--- src/rtl/ks_pkg.sv ---
// ks_pkg: shared types and helpers for the Kogge-Stone pipelined adder.
package ks_pkg;

  // One (generate, propagate) pair for a single bit or bit group.
  typedef struct packed {
    logic g;
    logic p;
  } gp_t;

  // Flags that travel alongside the operand vectors through the pipe.
  typedef struct packed {
    logic valid;
    logic sub;
    logic chain;
    logic cin;
  } flags_t;

  // Standard black cell: combine a higher group with the adjacent lower group.
  function automatic gp_t ks_black(input gp_t hi, input gp_t lo);
    gp_t r;
    r.g = hi.g | (hi.p & lo.g);
    r.p = hi.p & lo.p;
    return r;
  endfunction

  function automatic int ks_clog2(input int n);
    int r;
    r = 0;
    for (int i = 0; i < 31; i++) begin
      if ((1 << r) < n) r = r + 1;
    end
    return r;
  endfunction

  // Width must be a power of two and at least 4 bits.
  function automatic bit ks_is_pow2(input int n);
    return (n >= 4) && ((n & (n - 1)) == 0);
  endfunction

endpackage

--- src/rtl/ks_prefix_level.sv ---
// ks_prefix_level: one Kogge-Stone prefix level over full-width G/P vectors.
// Bits below SPAN already hold their final group value and pass through.
module ks_prefix_level
  import ks_pkg::*;
#(
  parameter int WIDTH = 32,
  parameter int SPAN  = 1
) (
  input  logic [WIDTH-1:0] g_i,
  input  logic [WIDTH-1:0] p_i,
  output logic [WIDTH-1:0] g_o,
  output logic [WIDTH-1:0] p_o
);

  for (genvar i = 0; i < WIDTH; i++) begin : g_bit
    if (i < SPAN) begin : g_pass
      assign g_o[i] = g_i[i];
      assign p_o[i] = p_i[i];
    end else begin : g_cell
      gp_t r;
      assign r      = ks_black(gp_t'({g_i[i], p_i[i]}), gp_t'({g_i[i-SPAN], p_i[i-SPAN]}));
      assign g_o[i] = r.g;
      assign p_o[i] = r.p;
    end
  end

endmodule

--- src/rtl/ks_pipe_adder.sv ---
// ks_pipe_adder: parametrised pipelined Kogge-Stone adder/subtractor with a
// valid/ready stream interface and multi-beat carry chaining. Carry-in is
// applied late, in the output stage, so chained beats never wait on the prefix.
module ks_pipe_adder
  import ks_pkg::*;
#(
  parameter int                WIDTH      = 32,
  parameter int                LEVELS     = ks_clog2(WIDTH),
  parameter logic [LEVELS-1:0] STAGE_MASK = '0
) (
  input  logic             clk,
  input  logic             rst_n,
  input  logic             in_valid,
  output logic             in_ready,
  input  logic [WIDTH-1:0] in_a,
  input  logic [WIDTH-1:0] in_b,
  input  logic             in_cin,
  input  logic             in_sub,
  input  logic             in_chain,
  output logic             out_valid,
  input  logic             out_ready,
  output logic [WIDTH-1:0] out_sum,
  output logic             out_cout,
  output logic             out_ovf,
  output logic [WIDTH-1:0] out_p,
  output logic [WIDTH-1:0] out_g
);

  if (!ks_is_pow2(WIDTH)) begin : g_width_chk
    $error("ks_pipe_adder: WIDTH must be a power of two and at least 4");
  end

  logic             en;
  logic [WIDTH-1:0] b_eff;

  // Index k holds the values after prefix level k (and its optional register).
  logic [WIDTH-1:0] p_a  [LEVELS+1];
  logic [WIDTH-1:0] g_a  [LEVELS+1];
  logic [WIDTH-1:0] gg_a [LEVELS+1];
  logic [WIDTH-1:0] pp_a [LEVELS+1];
  flags_t           f_a  [LEVELS+1];

  logic             out_valid_q;
  logic [WIDTH-1:0] sum_q, p_q, g_q;
  logic             cout_q, ovf_q, chain_q;

  assign en       = !out_valid_q || out_ready;
  assign in_ready = en;

  assign b_eff   = in_sub ? ~in_b : in_b;
  assign p_a[0]  = in_a ^ b_eff;
  assign g_a[0]  = in_a & b_eff;
  assign pp_a[0] = in_a ^ b_eff;
  assign gg_a[0] = in_a & b_eff;
  assign f_a[0]  = '{valid: in_valid, sub: in_sub, chain: in_chain, cin: in_cin};

  for (genvar k = 1; k <= LEVELS; k++) begin : g_lvl
    logic [WIDTH-1:0] gg_w, pp_w;

    ks_prefix_level #(
      .WIDTH (WIDTH),
      .SPAN  (1 << (k - 1))
    ) u_lvl (
      .g_i (gg_a[k-1]),
      .p_i (pp_a[k-1]),
      .g_o (gg_w),
      .p_o (pp_w)
    );

    if (STAGE_MASK[k-1]) begin : g_reg
      logic [WIDTH-1:0] p_sq, g_sq, gg_sq, pp_sq;
      flags_t           f_sq;

      // Pipeline register after this level; advances only on the global enable.
      always_ff @(posedge clk or negedge rst_n) begin
        if (!rst_n) begin
          p_sq  <= '0;
          g_sq  <= '0;
          gg_sq <= '0;
          pp_sq <= '0;
          f_sq  <= '0;
        end else if (en) begin
          p_sq  <= p_a[k-1];
          g_sq  <= g_a[k-1];
          gg_sq <= gg_w;
          pp_sq <= pp_w;
          f_sq  <= f_a[k-1];
        end
      end

      assign p_a[k]  = p_sq;
      assign g_a[k]  = g_sq;
      assign gg_a[k] = gg_sq;
      assign pp_a[k] = pp_sq;
      assign f_a[k]  = f_sq;
    end else begin : g_wire
      assign p_a[k]  = p_a[k-1];
      assign g_a[k]  = g_a[k-1];
      assign gg_a[k] = gg_w;
      assign pp_a[k] = pp_w;
      assign f_a[k]  = f_a[k-1];
    end
  end

  flags_t           f_last;
  logic [WIDTH-1:0] gg_last, pp_last;
  logic             c_eff;
  logic [WIDTH-1:0] carry_d, sum_d;
  logic             cout_d, ovf_d;

  assign f_last  = f_a[LEVELS];
  assign gg_last = gg_a[LEVELS];
  assign pp_last = pp_a[LEVELS];

  // Late carry-in: chained beats take the carry-out of the previous real beat.
  always_comb begin
    c_eff   = f_last.chain ? chain_q : (f_last.sub ? 1'b1 : f_last.cin);
    carry_d = {gg_last[WIDTH-2:0] | (pp_last[WIDTH-2:0] & {(WIDTH-1){c_eff}}), c_eff};
    sum_d   = p_a[LEVELS] ^ carry_d;
    cout_d  = gg_last[WIDTH-1] | (pp_last[WIDTH-1] & c_eff);
    ovf_d   = carry_d[WIDTH-1] ^ cout_d;
  end

  // Output register and chain carry; bubbles leave both untouched.
  always_ff @(posedge clk or negedge rst_n) begin
    if (!rst_n) begin
      out_valid_q <= 1'b0;
      sum_q       <= '0;
      cout_q      <= 1'b0;
      ovf_q       <= 1'b0;
      p_q         <= '0;
      g_q         <= '0;
      chain_q     <= 1'b0;
    end else if (en) begin
      out_valid_q <= f_last.valid;
      if (f_last.valid) begin
        sum_q   <= sum_d;
        cout_q  <= cout_d;
        ovf_q   <= ovf_d;
        p_q     <= p_a[LEVELS];
        g_q     <= g_a[LEVELS];
        chain_q <= cout_d;
      end
    end
  end

  assign out_valid = out_valid_q;
  assign out_sum   = sum_q;
  assign out_cout  = cout_q;
  assign out_ovf   = ovf_q;
  assign out_p     = p_q;
  assign out_g     = g_q;

endmodule

--- config.mk ---
export PLATFORM = ihp-sg13g2
export DESIGN_NAME = ks_pipe_adder
export DESIGN_NICKNAME = d
export VERILOG_FILES = /design/src/rtl/ks_pkg.sv /design/src/rtl/ks_prefix_level.sv /design/src/rtl/ks_pipe_adder.sv
export SDC_FILE = /design/constraint.sdc
export NUM_CORES = 1
export LEC_CHECK = 0
export BUFFER_PORTS_ARGS = -buffer_cell sg13g2_buf_2
export CAP_MARGIN = 20
export CORE_ASPECT_RATIO = 1.75
export CORE_MARGIN = 17
export CORE_UTILIZATION = 35
export DETAILED_ROUTE_END_ITERATION = 7
export HOLD_SLACK_MARGIN = 0.05
export PLACE_DENSITY = 0.55
export SKIP_LAST_GASP = 1
export SLEW_MARGIN = 40
export SYNTH_ARGS = -nofsm -noshare
export SYNTH_HDL_FRONTEND = slang
export SYNTH_SLANG_ARGS = --single-unit
--- constraint.sdc ---
create_clock -name clk -period 5.32 [get_ports clk]
set_input_delay 0.266 -clock clk [delete_from_list [all_inputs] [get_ports clk]]
set_output_delay 0.266 -clock clk [all_outputs]
set_load 0.01 [all_outputs]
# Yosys cells after proc, flatten, opt, wreduce, memory -nomap -nowiden
# Index checks and enable logic that the tools add are counted.
# Widths: inputs -> output; s select.
totals:
  ff_bits: 99
  output_inout_bits: 100
classes:
  reduce_logical: 3
  bitwise_logic: 396
  n_mux: 3
ops:
  columns: ["cell", "count"]
  rows:
  - ["$and 1x1->1", 259]
  - ["$or 1x1->1", 130]
  - ["$xor 32x32->32", 2]
  - ["$and 32x32->32", 1]
  - ["$mux 32", 1]
  - ["$not 32->32", 1]
  - ["$and 31x31->31", 1]
  - ["$or 31x31->31", 1]
  - ["$mux 1", 2]
  - ["$reduce_and 2->1", 1]
  - ["$logic_not 1->1", 1]
  - ["$logic_or 1x1->1", 1]
  - ["$xor 1x1->1", 1]

# Longest topological paths before layout
logic_depth:
  depth_word: 15
  depth_mapped: 19

# Hierarchy
# From an unflattened synthesis, not the netlist that was laid out.
hier_totals:
  cells_unflattened: 887
  area_unflattened_um2: 13295.9
by_module_without_submodules:
  columns: ["module", "area_per_inst_um2", "instances", "cells_per_inst"]
  rows:
  - ["ks_pipe_adder", 10037.3, 1, 567]
  - ["ks_prefix_level (g_lvl[1].u_lvl)", 689.5, 1, 64]
  - ["ks_prefix_level (g_lvl[2].u_lvl)", 682.2, 1, 64]
  - ["ks_prefix_level (g_lvl[3].u_lvl)", 667.7, 1, 64]
  - ["ks_prefix_level (g_lvl[4].u_lvl)", 638.7, 1, 64]
  - ["ks_prefix_level (g_lvl[5].u_lvl)", 580.6, 1, 64]

# Worst setup path after synthesis
# No wires, ideal clock.
synth_timing:
  kind: "input to register"
  start: "in in_sub"
  end: "reg ovf_q, in the netlist out_ovf"
  n_path_buf: 4
  arrival_ns: 2.209
  required_ns: 5.198
  slack_ns: 2.989
  setup_ns: 0.122
  path_stages: 18
  cell_sequence: "xor2_1 a21o_1 buf_8 nand3_1 nand3_1 a221oi_1 buf_4 a221oi_1 o21ai_1 and3_1 o21ai_1 a221oi_1 buf_4 buf_16 a21o_1 nand4_1 o21ai_1 o21ai_1"
synth_between:
  elab_chain_cells: 14
synth_lines:
  columns: ["item", "line_no", "rtl"]
  rows:
  - ["from (decl)", "ks_pipe_adder.sv:18", "input logic in_sub,"]
  - ["$mux 32", "ks_pipe_adder.sv:50", "assign b_eff = in_sub ? ~in_b : in_b;"]
  - ["$xor 32x32->32 / $and 32x32->32 (equally long branches)", "ks_pipe_adder.sv:53, ks_pipe_adder.sv:54", null]
  - ["$and 1x1->1", "ks_pkg.sv:21", "r.g = hi.g | (hi.p & lo.g);"]
  - ["$or 1x1->1", "ks_pkg.sv:21", null]
  - ["$and 1x1->1", "ks_pkg.sv:21", null]
  - ["$or 1x1->1", "ks_pkg.sv:21", null]
  - ["$and 1x1->1", "ks_pkg.sv:21", null]
  - ["$or 1x1->1", "ks_pkg.sv:21", null]
  - ["$and 1x1->1", "ks_pkg.sv:21", null]
  - ["$or 1x1->1", "ks_pkg.sv:21", null]
  - ["$and 1x1->1", "ks_pkg.sv:21", null]
  - ["$or 1x1->1", "ks_pkg.sv:21", null]
  - ["$or 1x1->1", "ks_pipe_adder.sv:120", "cout_d = gg_last[WIDTH-1] | (pp_last[WIDTH-1] & c_eff);"]
  - ["$xor 1x1->1 *", "ks_pipe_adder.sv:121", "ovf_d = carry_d[WIDTH-1] ^ cout_d;"]
  - ["to (signal assigned)", "ks_pipe_adder.sv:139", "ovf_q <= ovf_d;"]
  - ["to (decl)", "ks_pipe_adder.sv:45", "logic cout_q, ovf_q, chain_q;"]
# Every way passes the cells marked *; elsewhere a longest branch is shown, timed or not.
# A chain may end at the register's enable or synchronous reset.

# Worst setup path after layout
# Ends and elaborated chain as after synthesis.

==> impl_metrics.env <==
export IMPL_p_int_mw=1.93
export IMPL_worstSetupEndpointType="flip-flop"
export IMPL_grt_pass1_vias=7373
export IMPL_sw_frac_of_total=0.242
export IMPL_combPwrFrac=0.230
export IMPL_clock_path_buffers=2
export IMPL_synth_area_leaders="dfrbpq_1 (34%), o21ai_1 (8.8%), xnor2_1 (7.2%), mux2_1 (5.3%), nand2_1 (4.8%)"
export IMPL_ys_flop_type="dfrbpq_1"
export IMPL_synth_seq_area_share=0.337
export IMPL_area_delta_synth_final_pct=12.3
export IMPL_slew_headroom=0.785
export IMPL_design_portCount=171
export IMPL_path_max_fanout=8
export IMPL_cts_setup_buffers=0
export IMPL_min_period_over_period=0.634
export IMPL_syn_inst=1023
export IMPL_firstDrtPassIters=4
export IMPL_drt_iter0_markers=467
export IMPL_grt_use_total=0.0796
export IMPL_drc=0
export IMPL_numCtsBuffers=17
export IMPL_diodes=0
export IMPL_wl_per_cell_um=28.1
export IMPL_whs_ns=0.131
export IMPL_violations="fanout limit"
export IMPL_post_route_worst_setup_slack_ns=1.95
export IMPL_leakage_nw=1580
export IMPL_taps=0
export IMPL_timing_final_max_slew_violations=0
export IMPL_initial_core_util=0.357
export IMPL_peakVddDrop_mv=4.47
export IMPL_p_clk_frac=0.276
export IMPL_grt_pass1_wl_um=51400
export IMPL_worst_setup_path_type="in -> reg"
export IMPL_fin_util=0.401
export IMPL_drv_fanout=1
export IMPL_cp_required_ns=5.51
export IMPL_synth_most_common_cell="o21ai_1"
export IMPL_dpl_worst_slack_ns=1.62
export IMPL_cap_violations=0
export IMPL_cts_root_buf="buf_8"
export IMPL_rsz0062_at_grt="false"
export IMPL_hpwl_um=27900
export IMPL_hold_class="in -> reg"
export IMPL_grt_antenna_before_repair=0
export IMPL_fmax_mhz=297
export IMPL_finalHoldViolations=0
export IMPL_syn_num_nets=1094
export IMPL_n_fill_cell=2645
export IMPL_nets=1267
export IMPL_path_clk_slew_ns=0.03
export IMPL_row_count=70
export IMPL_portBuffers=170
export IMPL_p_seq_frac=0.494
export IMPL_htreeDepth=4
export IMPL_setup_violations=0
export IMPL_die_x_um=187
export IMPL_ys_warn_count=1
export IMPL_die_area_mm2=0.0567
export IMPL_yosys_area_top_type_share=0.337
export IMPL_coreArea_mm2=0.0404
export IMPL_die_y_um=302
export IMPL_syn_area_mm2=0.0144
export IMPL_p_per_area_mw_per_mm2=157
export IMPL_clk_latency_ns=0.31
export IMPL_route_vias_total=7460
export IMPL_cts_resized=0
export IMPL_drtAntennaViolNets=0
export IMPL_globalRouteOverflowTotal=0
export IMPL_hold_buffers=0
export IMPL_worst_pin_slew_ns=0.539
export IMPL_synth_top_cells_by_count="o21ai_1 (139), dfrbpq_1 (99), nand2_1 (95)"
export IMPL_synth_distinct_cells=33
export IMPL_period_minus_slack_ns=3.37
export IMPL_grt_max_degree=17
export IMPL_status="finished with violations"
export IMPL_place_gp_congestion=0.507
export IMPL_layout_drive_gt1_share=0.159
export IMPL_p_total_mw=2.54
export IMPL_worstPathArrival_ns=3.56
export IMPL_fin_setup_tns_ns=0
export IMPL_clkSinkCount=99
export IMPL_vias_per_cell=6.18
export IMPL_synth_area_per_cell_um2=14.1
export IMPL_fin_skew_ns=0.00420
export IMPL_start_kind="input pin"
export IMPL_yosysTopAreaCell="dfrbpq_1"
export IMPL_wl_um=34000
export IMPL_ys_ff_latch=99
export IMPL_cts_tree="built"
export IMPL_p_sw_uw=614
cells by family after synthesis:
group / after synthesis / share of synthesized area
buf+inv: 149 / 0.102
xor+xnor: 115 / 0.116
flops: 99 / 0.337
simple gates: 356 / 0.213
compound gates: 262 / 0.180
mux: 42 / 0.0529
final timing paths:
path | slack [ns] | depth (start not counted) | endpoint | from
worst max-delay path | 1.95 | 19 | out_ovf$_DFFE_PN0P_ | in_sub
worst min-delay path | 0.13 | 2 | out_valid$_DFFE_PN0P_ | in_valid
worst max register to register | 2.07 | 15 | out_ovf$_DFFE_PN0P_ | chain_q$_DFFE_PN0P_
worst min register to register | 0.28 | 2 | out_sum[27]$_DFFE_PN0P_ | out_sum[27]$_DFFE_PN0P_
max in group asynchronous | 4.28 | 4 | out_g[31]$_DFFE_PN0P_ | rst_n
min in group asynchronous | 0.24 | 1 | out_p[4]$_DFFE_PN0P_ | rst_n
state kept, by name (all words and copies together), names as in the netlist:
signal	cells
out_valid	1
chain_q	1
out_sum	32
out_ovf	1
out_p	32
out_g	32
metal layers:
metal | up-vias | wire [um] | GRT usage
Metal1 | 3911 | - | -
Metal2 | 3384 | 19300 | 0.221
Metal3 | 165 | 13500 | 0.110
Metal4 | 0 | 1120 | 0
Metal5 | - | 0 | 0
power by group through the flow:
stage	logic, mW	registers, mW	clock network, mW
global route	0.650	1.27	0.748
finish	0.586	1.26	0.701
floorplan	0.354	1.29	0
global placement	0.589	1.27	0
detailed placement	0.593	1.27	0
CTS	0.596	1.26	0.719
layout by cell type, fill, tap and decap left out:
cell type / Yosys / layout
nand3b_1: 5 / 5
a22oi_1: 24 / 24
nand2b_1: 32 / 32
nor3_2: 1 / 1
inv_2: 3 / 3
a21oi_1: 60 / 60
nor4_2: 1 / 1
or2_1: 12 / 12
and4_1: 2 / 2
xor2_1: 44 / 44
and3_1: 6 / 6
xnor2_1: 71 / 71
dfrbpq_1: 99 / 99
and2_1: 21 / 21
nand2_1: 95 / 95
a21o_1: 20 / 20
nand4_1: 9 / 9
nor2b_1: 24 / 24
buf_1: 50 / 81
nand3_1: 44 / 44
nor4_1: 12 / 12
buf_2: 14 / 170
nor3_1: 20 / 20
a221oi_1: 19 / 19
inv_1: 49 / 62
buf_16: 2 / 16
o21ai_1: 139 / 139
or4_1: 1 / 1
buf_8: 16 / 1
mux2_1: 42 / 42
or3_1: 5 / 5
nor2_1: 66 / 66
worst max-delay path, cell delays in order:
cell and delay, ns:
buf_2 0.11, buf_1 0.20, buf_1 0.20, buf_1 0.18, buf_1 0.20, buf_1 0.21, xor2_1 0.20, o21ai_1 0.13
a221oi_1 0.10, nand3b_1 0.22, o21ai_1 0.26, and3_1 0.18, o21ai_1 0.06, a221oi_1 0.39, buf_1 0.26, a21o_1 0.12
nand4_1 0.10, o21ai_1 0.11, o21ai_1 0.05
area by class of cell:
type                       count  area, um2  share of cell area
clock buffer                  17        749              0.0463
clock inverter                13       70.8             0.00437
inverter                      52        288              0.0178
multi-input combinational    775       8100               0.500
sequential                    99       4850               0.300
timing repair buffer         251       2130               0.132
per-stage QoR:
step / cell area [um2] / std cells
2_1_floorplan: 14400 / 1023
3_3_place_gp: 15400 / 1177
3_5_place_dp: 15400 / 1177
4_1_cts: 16200 / 1207
5_1_grt: 16200 / 1207
6_report: 16200 / 1207
Note: power is estimated with default switching activity, not from simulation.
